[config.mk]
export PLATFORM = ihp-sg13g2
export DESIGN_NAME = alu_seq
export DESIGN_NICKNAME = d
export VERILOG_FILES = /design/src/rtl/alu_seq.sv
export SDC_FILE = /design/constraint.sdc
export NUM_CORES = 1
export LEC_CHECK = 0
export BUFFER_PORTS_ARGS = -buffer_cell sg13g2_buf_1
export CAP_MARGIN = 20
export CORE_MARGIN = 20
export CORE_UTILIZATION = 55
export CTS_BUF_LIST = sg13g2_buf_16
export DETAILED_ROUTE_END_ITERATION = 7
export PLACE_DENSITY_LB_ADDON = 0.08
export SLEW_MARGIN = 0
export SYNTH_ARGS = -nofsm -noshare
export SYNTH_HDL_FRONTEND = slang
export SYNTH_SLANG_ARGS = --single-unit
[constraint.sdc]
create_clock -name clk -period 5.1 [get_ports clk]
set_clock_uncertainty 0.2 [all_clocks]
set_input_delay 0.51 -clock clk [delete_from_list [all_inputs] [get_ports clk]]
set_output_delay 0.51 -clock clk [all_outputs]
set_load 0.02 [all_outputs]
[src/rtl/alu_seq.sv]
// Clocked ALU with Start/Busy/Done handshake: single-cycle logic/compare/shift ops,
// iterative shift-add multiplier and, when ALU_DIV_EN is defined, a restoring divider.
module alu_seq #(
    parameter  int WIDTH = 8,
    localparam int SHW   = $clog2(WIDTH)
) (
    input  logic             clk,
    input  logic             rst_n,
    input  logic             Start,
    input  logic [3:0]       FS,
    input  logic [SHW-1:0]   SH,
    input  logic [WIDTH-1:0] OprdA,
    input  logic [WIDTH-1:0] OprdB,
    output logic             Busy,
    output logic             Done,
    output logic [WIDTH-1:0] FOut,
    output logic [WIDTH-1:0] FOutHi,
    output logic             Z,
    output logic             C,
    output logic             V,
    output logic             N,
    output logic             D
);

    localparam int CW = $clog2(WIDTH + 1);

    typedef enum logic [3:0] {
        OP_ADD  = 4'h0, OP_SUB = 4'h1, OP_AND = 4'h2, OP_OR   = 4'h3,
        OP_XOR  = 4'h4, OP_NOTA = 4'h5, OP_SHL = 4'h6, OP_SHR = 4'h7,
        OP_GT   = 4'h8, OP_LT  = 4'h9, OP_EQ  = 4'hA, OP_NE   = 4'hB,
        OP_NOR  = 4'hC, OP_MUL = 4'hD, OP_DIV = 4'hE, OP_PASS = 4'hF
    } op_e;

    typedef enum logic {ST_IDLE, ST_RUN} state_e;

    state_e           state_q;
    op_e              fs_q;
    logic [SHW-1:0]   sh_q;
    logic [WIDTH-1:0] a_q, b_q;
    logic [WIDTH-1:0] hi_q, lo_q;
    logic [CW-1:0]    cnt_q;
    logic             pend_q;
    logic             busy_q, done_q;
    logic [WIDTH-1:0] fout_q, fouthi_q;
    logic             z_q, c_q, v_q, n_q;

    logic             is_multi;
    logic [WIDTH:0]   sum_w, dif_w;
    logic [WIDTH-1:0] res_d;
    logic             c_d, v_d;
    logic [WIDTH:0]   mul_sum;
    logic [WIDTH-1:0] step_hi_d, step_lo_d;
    logic [WIDTH-1:0] fin_lo_d, fin_hi_d;
    logic             fin_z_d, fin_c_d, fin_v_d, fin_n_d;
`ifdef ALU_DIV_EN
    logic [WIDTH:0]   div_shf, div_try;
`endif

`ifdef ALU_DIV_EN
    assign is_multi = (op_e'(FS) == OP_MUL) || (op_e'(FS) == OP_DIV);
`else
    assign is_multi = (op_e'(FS) == OP_MUL);
`endif

    // Single-cycle result from the operands latched on the previous accept.
    // NOTE: every always_comb output gets a default first so no latch is inferred.
    always_comb begin
        sum_w = {1'b0, a_q} + {1'b0, b_q};
        dif_w = {1'b0, a_q} - {1'b0, b_q};
        res_d = '0;
        c_d   = 1'b0;
        v_d   = 1'b0;
        case (fs_q)
            OP_ADD: begin
                res_d = sum_w[WIDTH-1:0];
                c_d   = sum_w[WIDTH];
                v_d   = ~(a_q[WIDTH-1] ^ b_q[WIDTH-1]) & (a_q[WIDTH-1] ^ res_d[WIDTH-1]);
            end
            OP_SUB: begin
                res_d = dif_w[WIDTH-1:0];
                c_d   = dif_w[WIDTH];
                v_d   = (a_q[WIDTH-1] ^ b_q[WIDTH-1]) & (a_q[WIDTH-1] ^ res_d[WIDTH-1]);
            end
            OP_AND:  res_d = a_q & b_q;
            OP_OR:   res_d = a_q | b_q;
            OP_XOR:  res_d = a_q ^ b_q;
            OP_NOTA: res_d = ~a_q;
            OP_SHL:  res_d = a_q << sh_q;
            OP_SHR:  res_d = a_q >> sh_q;
            OP_GT:   res_d = {{(WIDTH-1){1'b0}}, (a_q > b_q)};
            OP_LT:   res_d = {{(WIDTH-1){1'b0}}, (a_q < b_q)};
            OP_EQ:   res_d = {{(WIDTH-1){1'b0}}, (a_q == b_q)};
            OP_NE:   res_d = {{(WIDTH-1){1'b0}}, (a_q != b_q)};
            OP_NOR:  res_d = ~(a_q | b_q);
            default: res_d = a_q;
        endcase
    end

    // One iteration step: MUL shifts {hi,lo} right after a conditional add,
    // DIV shifts left and keeps the trial subtraction when it does not borrow.
    always_comb begin
        mul_sum   = {1'b0, hi_q} + ({(WIDTH+1){lo_q[0]}} & {1'b0, a_q});
        step_hi_d = mul_sum[WIDTH:1];
        step_lo_d = {mul_sum[0], lo_q[WIDTH-1:1]};
`ifdef ALU_DIV_EN
        div_shf = {hi_q, lo_q[WIDTH-1]};
        div_try = div_shf - {1'b0, b_q};
        if (fs_q == OP_DIV) begin
            if (!div_try[WIDTH]) begin
                step_hi_d = div_try[WIDTH-1:0];
                step_lo_d = {lo_q[WIDTH-2:0], 1'b1};
            end else begin
                step_hi_d = div_shf[WIDTH-1:0];
                step_lo_d = {lo_q[WIDTH-2:0], 1'b0};
            end
        end
`endif
    end

    always_comb begin
        fin_lo_d = lo_q;
        fin_hi_d = hi_q;
        fin_z_d  = ({hi_q, lo_q} == '0);
        fin_n_d  = hi_q[WIDTH-1];
        fin_c_d  = (hi_q != '0);
        fin_v_d  = 1'b0;
`ifdef ALU_DIV_EN
        if (fs_q == OP_DIV) begin
            if (b_q == '0) begin
                fin_lo_d = '1;
                fin_hi_d = a_q;
                fin_v_d  = 1'b1;
            end
            fin_z_d = (fin_lo_d == '0);
            fin_n_d = fin_lo_d[WIDTH-1];
            fin_c_d = 1'b0;
        end
`endif
    end

    // NOTE: sequential state uses non-blocking assignments only, so every
    // register samples the pre-edge value of every other register.
    always_ff @(posedge clk) begin
        if (!rst_n) begin
            state_q  <= ST_IDLE;
            fs_q     <= OP_ADD;
            sh_q     <= '0;
            a_q      <= '0;
            b_q      <= '0;
            hi_q     <= '0;
            lo_q     <= '0;
            cnt_q    <= '0;
            pend_q   <= 1'b0;
            busy_q   <= 1'b0;
            done_q   <= 1'b0;
            fout_q   <= '0;
            fouthi_q <= '0;
            z_q      <= 1'b0;
            c_q      <= 1'b0;
            v_q      <= 1'b0;
            n_q      <= 1'b0;
        end else begin
            done_q <= 1'b0;
            case (state_q)
                ST_IDLE: begin
                    // A pending single-cycle op retires in the same edge a new one is accepted.
                    if (pend_q) begin
                        fout_q   <= res_d;
                        fouthi_q <= '0;
                        z_q      <= (res_d == '0);
                        c_q      <= c_d;
                        v_q      <= v_d;
                        n_q      <= res_d[WIDTH-1];
                        done_q   <= 1'b1;
                    end
                    pend_q <= 1'b0;
                    if (Start) begin
                        fs_q <= op_e'(FS);
                        sh_q <= SH;
                        a_q  <= OprdA;
                        b_q  <= OprdB;
                        if (is_multi) begin
                            state_q <= ST_RUN;
                            cnt_q   <= CW'(WIDTH);
                            hi_q    <= '0;
                            lo_q    <= (op_e'(FS) == OP_MUL) ? OprdB : OprdA;
                        end else begin
                            pend_q <= 1'b1;
                        end
                    end
                end
                ST_RUN: begin
                    if (cnt_q != '0) begin
                        hi_q   <= step_hi_d;
                        lo_q   <= step_lo_d;
                        cnt_q  <= cnt_q - 1'b1;
                        busy_q <= 1'b1;
                    end else begin
                        fout_q   <= fin_lo_d;
                        fouthi_q <= fin_hi_d;
                        z_q      <= fin_z_d;
                        c_q      <= fin_c_d;
                        v_q      <= fin_v_d;
                        n_q      <= fin_n_d;
                        done_q   <= 1'b1;
                        busy_q   <= 1'b0;
                        state_q  <= ST_IDLE;
                    end
                end
                default: state_q <= ST_IDLE;
            endcase
        end
    end

    assign Busy   = busy_q;
    assign Done   = done_q;
    assign FOut   = fout_q;
    assign FOutHi = fouthi_q;
    assign Z      = z_q;
    assign C      = c_q;
    assign V      = v_q;
    assign N      = n_q;
    assign D      = v_q ^ n_q;

endmodule

# Word-level counts from Yosys, hierarchy flattened
# Cells that the tools add are included.
[totals]
output_inout_bits = 23
word_cells = 109
ff_bits = 67
input_bits = 26
[classes]
magnitude_cmp = 2
n_eq_ne = 20
reduce_logical = 8
shift = 2
mux = 42
addsub = 4
bitwise_logic = 14
[op_table]
columns = ["op", "count"]
rows = [
  ["$pmux 8 s13", 1],
  ["$mux 8", 10],
  ["$pmux 8 s2", 4],
  ["$eq 4x4->1 const B", 6],
  ["$eq 4x3->1 const B", 4],
  ["$logic_not 16->1", 1],
  ["$not 8->8", 2],
  ["$pmux 1 s2", 8],
  ["$mux 1", 15],
  ["$mux 4", 3],
  ["$add 8x8->9", 1],
  ["$add 8x9->9", 1],
  ["$and 9x8->9", 1],
  ["$sub 8x8->9", 1],
  ["$and 8x8->8", 1],
  ["$eq 4x2->1 const B", 2],
  ["$eq 8x8->1", 1],
  ["$gt 8x8->1", 1],
  ["$logic_not 8->1", 1],
  ["$lt 8x8->1", 1],
  ["$ne 2x2->1 const B", 4],
  ["$ne 8x8->1", 1],
  ["$or 8x8->8", 1],
  ["$pmux 4 s2", 1],
  ["14 further kinds", 20],
]

# Depth between registers and ports, before layout
# Gate-level depths: netlist of the first run.
[logic_depth]
word_depth = 6
mapped_depth = 11
ltp_nobuf = 9

# Worst setup path before layout of the first run
# OpenSTA, ideal clock, no wires.
[synth_timing]
path_kind = "register to register"
startpoint = "register a_q[1]"
endpoint = "register hi_q[5], in the netlist fin_hi_d[5]"
path_buffers = 1
period_less_slack_ns = 1.725
stages_incl_launch_ff = 11
t_arrival_ns = 1.397
setup_ns = 0.128
required_time_ns = 4.772
slack_ns = 3.375
path_cell_list = "dfrbpq_1 -> buf_16 -> or2_1 -> a221oi_1 -> o21ai_1 -> a21o_2 -> a221oi_1 -> nor3_1 -> nand3b_1 -> xnor2_1 -> o21ai_1"
[synth_between]
elab_chain_cells = 4
[synth_rtl]
columns = ["item", "line_no", "text"]
rows = [
  ["from (decl)", "39", "logic [WIDTH-1:0] a_q, b_q;"],
  ["from (signal assigned)", "180", "a_q <= OprdA;"],
  ["$and 9x8->9", "102", "mul_sum = {1'b0, hi_q} + ({(WIDTH+1){lo_q[0]}} & {1'b0, a_q});"],
  ["$add 8x9->9", "102", ""],
  ["$mux 8", "193", "if (cnt_q != '0) begin"],
  ["$pmux 8 s2", "164", "case (state_q)"],
  ["to (signal assigned)", "194", "hi_q <= step_hi_d;"],
  ["to (decl)", "40", "logic [WIDTH-1:0] hi_q, lo_q;"],
]
# Every way passes these cells. The select of a mux whose other input is x is not followed.
# A chain may end at the register's enable or synchronous reset.

# Worst setup path after layout of the first run
[layout_timing]
startpoint = "register a_q[1]"
endpoint = "register z_q, in the netlist Z"
[layout_between]
elab_chain_cells = 6
elab_cells_between_ends = 17
cone_classes = "2 x add/sub; 2 x order compare; 2 x eq/ne; 2 x shift; 3 x mux; 5 x bitwise; 1 x reduce/logical"
[layout_rtl]
columns = ["item", "line_no", "text"]
rows = [
  ["parallel branches: the longest is 2 deep, another holds $sub 8x8->9", "--", ""],
  ["$pmux 8 s13 (*)", "73", "case (fs_q)"],
  ["$logic_not 8->1 (*)", "170", "z_q <= (res_d == '0);"],
  ["$mux 1 (*)", "167", "if (pend_q) begin"],
  ["$pmux 1 s2 (*)", "164", ""],
  ["to (signal assigned)", "170", ""],
  ["to (signal assigned)", "201", "z_q <= fin_z_d;"],
  ["to (decl)", "45", "logic z_q, c_q, v_q, n_q;"],
]
# Every way passes the cells marked *. The select of a mux whose other input is x is not followed.

==> results.md, run 1 <==
- DR WL/cell: 25.6 um
- Initial Util: 56.3%
- Layout Nets: 924
- Layout area overhead: 15.0%
- Worst setup SP type: register
- Crit path kind: reg -> reg
- Tot GR Track Use: approximately a tenth
- DIE HEIGHT: 175 um
- Chip width: roughly 180 um
- Port Buffer Count: 48
- Rows: 35
- Ys flop type: dfrbpq_1
- Worst Tran Pin Value: 0.496 ns
- Hold-fix buffer count after cts: 0
- Ratio of cells with drive above 1 in the final layout: 2.86%
- GPL Wtd Cong: 0.515
- Avg Inst Size Synth: around 13 um2
- Fin crit share: ~46%
- CP Data Arrival Time: 2.24 ns
- Peak supply drop: 1.68 mV
- Max-cap violation count: 0
- Launch point of the worst path: a_q[1]
- Vias in the first global route: 5,712
- Max-fanout violation count: 1
- Pwr Density: about 140 nW/um2
- Largest family of logic cells by synthesized area: simple AND/OR/NAND/NOR gates
- Post-synthesis simple-gate area fraction: 31.8%
- Compound-Gate Fraction of Synth Area: 19.1%
- Total CTS buffers: 17
- Number of cells on the worst reg-to-reg path: 10
- Reg2Reg Setup Slack: 2.76 ns
- Crit path required time: about 5 ns
- Reg-to-Reg Start: a_q[1]
- Failing checks: fanout limit
- Hold Crit Class: reg -> reg
- Global-route wire length before repair: 36.7 mm
- IO Count: 49
- Detailed Route Iter0 Violations: 423
- Die Footprint: 30,700 um2
- # DRC: 0
- Ant diodes: 0
- Post-cts sizing count: 0
- Minimum clock period: 2.34 ns
- Core Region: roughly 18,000 um2
- Flops & latches, synth: 67
- Endpoints failing setup: 0
- Largest net degree at the start of global routing: 17
- Initial antenna violation count: 0
- Synthesized cell area: between 10,000 and 15,000 um2
- Worst Setup End Kind: register
- RSZ-0062 raised after global routing: false
- Slew Viols, Final: 0
- Fmax: about 430 MHz
- Synthesized-area fraction occupied by xor and xnor cells: 4.19%
- DR vias: 5,975
- Outcome: finished, violations left
- Max-slew headroom: 80.2%
- Leak: 450 nW
- Fin. Hold Viols: 0
- CP Max Fanout: 8
- GRT overflow: 0
- Hpwl dp: 18.5 mm
- Total wire length: 23.3 mm
- 1st-pass router iterations: 6
- Antenna Nets Post-Route: 0
- H-tree depth: 4
- CTS clk-pin slew, worst paths: 0.02 ns
- Maximum clock path buffer count: 2
- Synth Instances: 770
- Fin Setup TNS: 0 ns
- Mux share of post-synthesis cell area: under 10%
- CTS Sinks: 67
- Worst-skew pair later-pin latency: ~0.22 ns
- Synth Warn #: 1
- Cell variety after synth: 38
- Post-CTS Setup Bufs: 0
- Clk Tree Root Cell: buf_16
- # Taps: 0
- Sequential fraction of the synthesis area: between 30 and 40%
- CP Capture Point: Z
- TritonCTS clock tree: done
- Power Total: 0.00164 W
- R2R Path End: Z
- Avg Vias per Cell: 6.57
[cells by family (layout without fill, tap and decap cells)]
kind of cell / count (synthesis) / in the layout
mux: 17 / 17
flops: 67 / 67
simple gates: 372 / 372
buf+inv: 97 / 170
compound gates: 187 / 187
xor+xnor: 29 / 29
other cells: 1 / 67
[per-layer routing]
metal / GRT usage [%] / routed length (um) / up-vias
Metal1: - / - / 2933
Metal2: 26.3 / 11800 / 2774
Metal3: 15.6 / 9980 / 256
Metal4: 0.133 / 1410 / 12
Metal5: 0 / 87 / -
[how the worst min path moves through the flow]
stage / start / endpoint / depth (start not counted)
floorplan: fin_lo_d[7] / fin_lo_d[7] / 2
finish: FOut[5] / FOut[5] / 2
CTS: FOut[5] / FOut[5] / 2
detailed placement: FOut[5] / FOut[5] / 2
global route: FOut[5] / FOut[5] / 2
global placement: FOut[3] / FOut[3] / 2
[state kept, by name (all words and copies together) (netlist names)]
name,count
b_q,8
FOutHi,8
fin_hi_d,8
pend_q,1
Z,1
state_q,1
FOut,8
fin_lo_d,8
V,1
C,1
a_q,8
N,1
Done,1
sh_q,3
fs_q,4
Busy,1
cnt_q,4
[worst max-delay path, stage by stage, from the launching register on]
cell and delay, ns:
dfrbpq_1 0.21, buf_1 0.18, nor2_2 0.16, o21ai_1 0.11
a221oi_1 0.44, nand2_1 0.17, a21o_1 0.14, a221oi_1 0.20
nand4_1 0.16, nor3_1 0.12, a21o_1 0.13
[report_power, final]
part	switching, W	total, W	internal [W]
Combinational	0.000123	0.000199	0.0000761
Sequential	0.0000136	0.000747	0.000733
Clock	0.000207	0.000695	0.000488
[cell usage in the layout, fill, tap and decap left out]
cell type,Yosys,routed
buf_1,45,117
nand2_1,97,97
nor2_1,78,78
a21oi_1,71,71
dfrbpq_1,67,67
tiehi,1,67
o21ai_1,51,51
nand2b_1,40,40
inv_1,23,36
nor3_1,32,32
nand3_1,31,31
a22oi_1,27,27
a221oi_1,21,21
nor2b_1,17,17
xnor2_1,17,17
buf_16,1,17
or2_1,16,16
a21o_1,15,15
and2_1,14,14
nor4_1,13,13
xor2_1,12,12
nand4_1,12,12
mux2_1,11,11
mux4_1,6,6
and3_1,5,5
nand3b_1,4,4
nor2_2,3,3
and4_1,3,3
or3_1,2,2
nor3_2,2,2
a21oi_2,1,1
nor4_2,1,1
and2_2,1,1
a21o_2,1,1
or4_1,1,1
[cell usage after synthesis, types with 21 or more instances]
master / n / area (um2)
nor2_1: 78 / 566
nor3_1: 32 / 290
dfrbpq_1: 67 / 3280
nand2_1: 97 / 704
buf_1: 45 / 327
nand3_1: 31 / 281
inv_1: 23 / 125
buf_2: 24 / 218
nand2b_1: 40 / 363
a22oi_1: 27 / 293
a221oi_1: 21 / 305
o21ai_1: 51 / 463
a21oi_1: 71 / 644
[stage by stage]
step	hold WS, ns	cell area (um2)	setup slack (ns)	instances	util, %
final	0.0935	11600	2.76	909	64.8
after global routing	0.111	11600	2.59	909	64.8
after CTS	0.0960	11600	2.77	909	64.8
after detailed placement	0.0883	10700	2.81	879	60.1
after global placement	0.0867	10700	2.91	879	60.1
after floorplan	0.0837	10500	3.37	836	-
[layout make-up]
| cell class | instances | area, um2 |
|---|---|---|
| clock inverter | 13 | 70.8 |
| sequential | 67 | 3280 |
| fill | 935 | 6290 |
| inverter | 23 | 125 |
| timing repair buffer | 117 | 849 |
| clock buffer | 17 | 771 |
| multi-input combinational | 605 | 5970 |
| tie | 67 | 486 |
(Power assumes the default switching activity.)
==> run 2, diff against run 1 <==
--- a/config.mk
+++ b/config.mk
@@ -5,6 +5,7 @@
 export SDC_FILE = /design/constraint.sdc
 export NUM_CORES = 1
 export LEC_CHECK = 0
+export ABC_AREA = 1
 export BUFFER_PORTS_ARGS = -buffer_cell sg13g2_buf_1
 export CAP_MARGIN = 20
 export CORE_MARGIN = 20
==> constraint.sdc (replaced) <==
create_clock -name clk -period 2.2 [get_ports clk]
set_clock_uncertainty 0.2 [all_clocks]
set_input_delay 0.22 -clock clk [delete_from_list [all_inputs] [get_ports clk]]
set_output_delay 0.22 -clock clk [all_outputs]
set_load 0.02 [all_outputs]
==> results.md, run 2 <==
- Outcome: finished, violations left
- Failing checks: fanout limit
- Reg-to-Reg Start: fs_q[2]
- Crit path cell chain: inv_4 -> nor2_1 -> inv_1 -> nor3_1 -> nand3_1 -> nand3_1 -> nor2_1 -> nand3_1 -> nor2_1 -> nand2_1 -> nor3_1 -> nand2_1 -> nor3_2 -> nand2_2 -> a21oi_2
- Detailed Route Iter0 Violations: 392
- Endpoints failing setup: 0
- Minimum clock period: 2.09 ns
- Slew Viols, Final: 0
- DR vias: between 5,000 and 6,000
- Fmax: 479 MHz
- Max-slew headroom: 76.9%
- H-tree depth: 4
- Fin crit share: 95.0%
- Cell with the most instances after synthesis: nand2_1
- Die Footprint: 27,500 um2
- CP Data Arrival Time: 1.98 ns
- Initial Util: 57.4%
- Commonest non-fill, non-tap cells in the layout: nand2_1 (113), inv_1 (89), buf_1 (88), a21oi_1 (81), o21ai_1 (75)
- Avg Vias per Cell: 6.05
- Reg2Reg Setup Slack: around 0.11 ns
- Fin util: about two thirds
- Total CTS buffers: 17
- Worst path max stage delay: about 0.47 ns
- Max-cap violation count: 0
- TritonCTS clock tree: done
- Crit path kind: reg -> reg
- Global-route wire length before repair: 31.6 mm
- Largest net degree at the start of global routing: 17
- Sequential fraction of the synthesis area: 37.7%
- Hpwl dp: 15.7 mm
- CTS clk-pin slew, worst paths: 0.02 ns
- DR WL/cell: 23.5 um
- Worst-skew pair later-pin latency: 0.21 ns
- # DRC: 0
- 1st-pass router iterations: 4
- Synth Instances: 701
- Hold EP: a_q[6]
- Tot GR Track Use: 9.78%
- Flops & latches, synth: 67
- Worst path slowest cell: nor3_1
- Maximum clock path buffer count: 2
- Worst setup SP type: register
- IO Count: 49
- Fin. Hold Viols: 0
- Synthesized cell area: 8700 um2
- Leak: 350 nW
- Chip width: between 150 and 200 um
- CP Max Fanout: 8
- Hold Crit Class: in -> reg
- Most common cell after layout, fill and taps aside: nand2_1
- Core Region: 15,200 um2
- R2R Path End: Z
- Worst Setup End Kind: register
- Number of cells on the worst reg-to-reg path: 15
- Worst Tran Pin Value: ~0.58 ns
- Synth top area share: 37.7%
- Peak supply drop: 7.56 mV
- Hold Crit Depth: 3
- Clk Tree Root Cell: buf_16
- Layout area overhead: 19.0%
- Cell variety after synth: 34
- Hold wc startpoint: OprdA[6]
- DIE HEIGHT: ~170 um
- Pwr Density: roughly 370 nW/um2
- Layout Nets: 867
- Ant diodes: 0
- Vias in the first global route: 5,011
- Initial antenna violation count: 0
- Crit path required time: 2.09 ns
- Top cell type by total area after synthesis: dfrbpq_1
- # Taps: 0
- Rows: 32
- Top post-synthesis cells by area: dfrbpq_1 (38%), nand2_1 (9.4%), a21oi_1 (8.6%), o21ai_1 (7.8%), nor2_1 (5.8%)
- Total wire length: about 20 mm
- Power Total: 0.00380 W
- GRT overflow: 0
- Max-fanout violation count: 1
- Ratio of cells with drive above 1 in the final layout: 7.04%
- GPL Wtd Cong: 0.526
- Antenna Nets Post-Route: 0
- FILL cells: approximately 800
- Synth Warn #: 1
- CTS Sinks: 67
- Avg Inst Size Synth: 12.4 um2
- Port Buffer Count: 48
- Post-synth top cells: nand2_1 (113), a21oi_1 (82), inv_1 (77)
- Ys flop type: dfrbpq_1
-- run 2: cell count changes after synthesis, moves of 14 or more --
cell,change
a221oi_1,-17
buf_1,-22
buf_2,-19
inv_1,+54
nand2_1,+16
nand2_2,+19
nand2b_1,-34
nand3_1,+16
nor3_1,-14
o21ai_1,+24
or2_1,-16
-- run 2: repair_timing --
| item | in CTS | in global routing |
|---|---|---|
| setup buffers | 0 | 1 |
| gates resized for setup | 0 | 7 |
| hold endpoints to repair | 4 | 0 |
| setup endpoints to repair | 0 | 5 |
| hold buffers | 4 | 0 |
-- run 2: per-stage QoR --
step	setup slack [ns]	std cells	hold slack, ns	instance area [um2]	setup TNS [ns]
floorplan	0.431	767	0.0759	9180	0
global placement	0.182	817	0.0910	9420	0
detailed placement	0.157	817	0.0906	9420	0
CTS	0.0972	851	0.00405	10300	0
global route	-0.00703	852	0.0244	10400	-0.0181
finish	0.111	852	0.0199	10400	0
-- run 2: worst max path at each step --
| stage | slack (ns) | to | start |
|---|---|---|---|
| final | 0.11 | Z | fs_q[2] |
| after detailed placement | 0.16 | Z | sh_q[0] |
| after global routing | -0.007 | C | a_q[3] |
| after CTS | 0.1 | Z | sh_q[0] |
| after floorplan | 0.43 | Z | a_q[1] |
| after global placement | 0.18 | Z | fs_q[2] |
-- run 2: cell type report --
cell class | instances | area, um2 | area share, %
multi-input combinational | 510 | 4540 | 43.9
sequential | 67 | 3290 | 31.8
clock buffer | 17 | 771 | 7.45
timing repair buffer | 94 | 722 | 6.97
tie | 67 | 486 | 4.70
inverter | 84 | 475 | 4.59
clock inverter | 13 | 70.8 | 0.683
-- run 2: cells by family after synthesis --
| group | count (synthesis) | share of synthesized area (%) |
|---|---|---|
| simple gates | 317 | 30.5 |
| compound gates | 187 | 20.5 |
| buf+inv | 123 | 10.2 |
| flops | 67 | 37.7 |
| xor+xnor | 6 | 1.00 |
| other cells | 1 | 0.0834 |
-- run 2: critical path, delay by kind of cell, from the launching register on --
family                 cells  cell delay, ns
AO/OA/AOI/OAI              1            0.05
buffers and inverters      2            0.17
flip-flops                 1            0.22
AND/OR/NAND/NOR           12            1.34
-- run 2: power by group --
part | switching [W] | total [W] | internal [W]
combinational | 0.000291 | 0.000431 | 0.000140
clock | 0.000482 | 0.00161 | 0.00113
sequential | 0.0000379 | 0.00175 | 0.00171
total | 0.000811 | 0.00380 | 0.00299
-- run 2: layer usage --
| layer | vias up | GRT usage [%] | routed length (um) |
|---|---|---|---|
| Metal1 | 2612 | - | - |
| Metal2 | 2349 | 24.9 | 10300 |
| Metal3 | 185 | 15.1 | 8550 |
| Metal4 | 5 | 0.244 | 1080 |
| Metal5 | - | 0 | 72 |
==> run 3, diff against run 2 <==
--- a/config.mk
+++ b/config.mk
@@ -8,6 +8,7 @@
 export ABC_AREA = 1
 export BUFFER_PORTS_ARGS = -buffer_cell sg13g2_buf_1
 export CAP_MARGIN = 20
+export CORE_ASPECT_RATIO = 0.75
 export CORE_MARGIN = 20
 export CORE_UTILIZATION = 55
 export CTS_BUF_LIST = sg13g2_buf_16
==> constraint.sdc (replaced) <==
create_clock -name clk -period 2.6 [get_ports clk]
set_clock_uncertainty 0.2 [all_clocks]
set_input_delay 0.26 -clock clk [delete_from_list [all_inputs] [get_ports clk]]
set_output_delay 0.26 -clock clk [all_outputs]
set_load 0.02 [all_outputs]
==> results.md, run 3 (same netlist as run 2, synthesis figures left out) <==
- Outcome: finished, violations left
- Failing checks: fanout limit
- Max-slew headroom: roughly 77%
- FILL cells: 828
- Largest net degree at the start of global routing: 17
- Post-Place Cells: between 800 and 900
- GRT overflow: 0
- Hold EP: sh_q[1]
- Detailed Route Iter0 Violations: 391
- Post-route cell area: 10,200 um2
- DR WL/cell: 24.1 um
- Post-CTS Setup Bufs: 0
- Fin crit share: 86.8%
- Worst Setup End Kind: register
- Worst Tran Pin Value: 0.573 ns
- Hold wc startpoint: SH[1]
- CP Max Fanout: 6
- DIE HEIGHT: 149 um
- Maximum clock path buffer count: 2
- R2R Path End: Z
- Endpoints failing setup: 0
- CP Data Arrival Time: 2.14 ns
- Pwr Density: slightly above 300 nW/um2
- Vias in the first global route: 5,105
- Global-route wire length before repair: 32.0 mm
- Initial Util: 56.7%
- Avg Vias per Cell: 6.24
- Most common cell after layout, fill and taps aside: nand2_1
- Hold Crit Class: in -> reg
- Initial antenna violation count: 0
- Number of cells on the worst reg-to-reg path: 17
- Slew Viols, Final: 0
- Crit path kind: reg -> reg
- Post-cts sizing count: 0
- Total CTS buffers: 17
- 1st-pass router iterations: 5
- Worst path slowest cell: dfrbpq_1
- Worst path max stage delay: 0.21 ns
- Clk Tree Root Cell: buf_16
- CTS Sinks: 67
- Reg2Reg Setup Slack: 0.34 ns
- Fin Setup TNS: 0 ns
- Antenna Nets Post-Route: 0
- Max-fanout violation count: 1
- Post-Place Cell Area: 9380 um2
- # DRC: 0
- CP most frequent cell: nand2_1
- Die Footprint: ~28,000 um2
- Crit path cell chain: buf_1 -> nand2_1 -> inv_1 -> nor2_1 -> nand2_1 -> nand2_1 -> nor2_1 -> nand4_1 -> nor2_1 -> nand2_1 -> nor2_1 -> nand2_1 -> nor3_1 -> nand2_1 -> nor3_2 -> nand2_2 -> a21oi_2
- Crit path required time: 2.49 ns
- DR vias: 5,252
- Tot GR Track Use: 10.2%
- Reg-to-Reg Start: a_q[3]
- H-tree depth: 4
- CTS clk-pin slew, worst paths: 0.02 ns
- Total wire length: 20.3 mm
- Port Buffer Count: 48
- IO Count: 49
- Fin. Hold Viols: 0
- Hpwl dp: between 15 and 20 mm
- RSZ-0062 raised after global routing: false
- GPL Wtd Cong: 0.538
- Worst setup SP type: register
- Hold Crit Depth: 3
- Ratio of cells with drive above 1 in the final layout: 6.06%
- Fmax: 443 MHz
- Layout area overhead: 17.5%
- Finished Layout Cells: around 840
- Max-cap violation count: 0
- Layout Nets: ~860
- Worst-skew pair later-pin latency: 0.21 ns
- Minimum clock period: 2.26 ns
- Rows: 28
- Commonest non-fill, non-tap cells in the layout: nand2_1 (113), inv_1 (90), buf_1 (84), a21oi_1 (82), o21ai_1 (75)
- Largest delay share family, worst path: simple AND/OR/NAND/NOR gates
- Chip width: 185 um
- Core Region: around 15,000 um2
- Peak supply drop: 20.5 mV
- TritonCTS clock tree: done
- Leak: about 370 nW
- Crit path buf inv count: 2
- Ant diodes: 0
- # Taps: 0
- Hold-fix buffer count after cts: 0
## run 3: cell count changes in the layout (fill, tap and decap cells not counted), moves of 2 or more
cell and delta:
dlygate4sd3_1 -4, dfrbpq_2 -3, dfrbpq_1 +3, buf_1 -4
buf_2 -2
## run 3: metrics by stage
| stage | power, W | hold slack (ns) | setup slack (ns) | util, % |
|---|---|---|---|---|
| CTS | 0.00319 | 0.0321 | 0.436 | 66.6 |
| detailed placement | 0.00184 | 0.101 | 0.477 | 61.1 |
| floorplan | 0.00175 | 0.0759 | 0.831 | - |
| global route | 0.00329 | 0.0476 | 0.227 | 66.6 |
| finish | 0.00319 | 0.0476 | 0.343 | 66.6 |
| global placement | 0.00183 | 0.0924 | 0.481 | 61.1 |
## run 3: worst max path at each step
| stage | start | end | cells after the start |
|---|---|---|---|
| floorplan | a_q[1] | Z | 20 |
| global placement | fs_q[0] | Z | 15 |
| detailed placement | a_q[3] | Z | 18 |
| CTS | a_q[3] | Z | 17 |
| global route | fs_q[0] | Z | 15 |
| finish | a_q[3] | Z | 17 |
## run 3: tightest hold or removal path, cell delays in order
cell and delay, ns:
buf_1 0.05, o21ai_1 0.08, a21oi_1 0.03
## run 3: report_power, final
group          switching (W)  internal, W
Combinational       0.000246     0.000112
Clock               0.000391     0.000956
Sequential         0.0000326      0.00145
Total               0.000669      0.00252
## run 3: cell type report
cell class	instances	area, um2	area share, %
tie cells	67	486	4.76
repair buffers	84	610	5.97
multi-input cells	510	4530	44.3
flip-flops and latches	67	3280	32.1
inverters	84	474	4.63
clock buffers	17	771	7.55
clock inverters	13	70.8	0.692
## run 3: layer usage
metal | vias to the layer above | routed length (um) | GRT usage (%)
Metal5 | - | 56 | 0
Metal1 | 2591 | - | -
Metal4 | 10 | 1300 | 0.249
Metal3 | 251 | 9690 | 17.6
Metal2 | 2400 | 9250 | 23.7
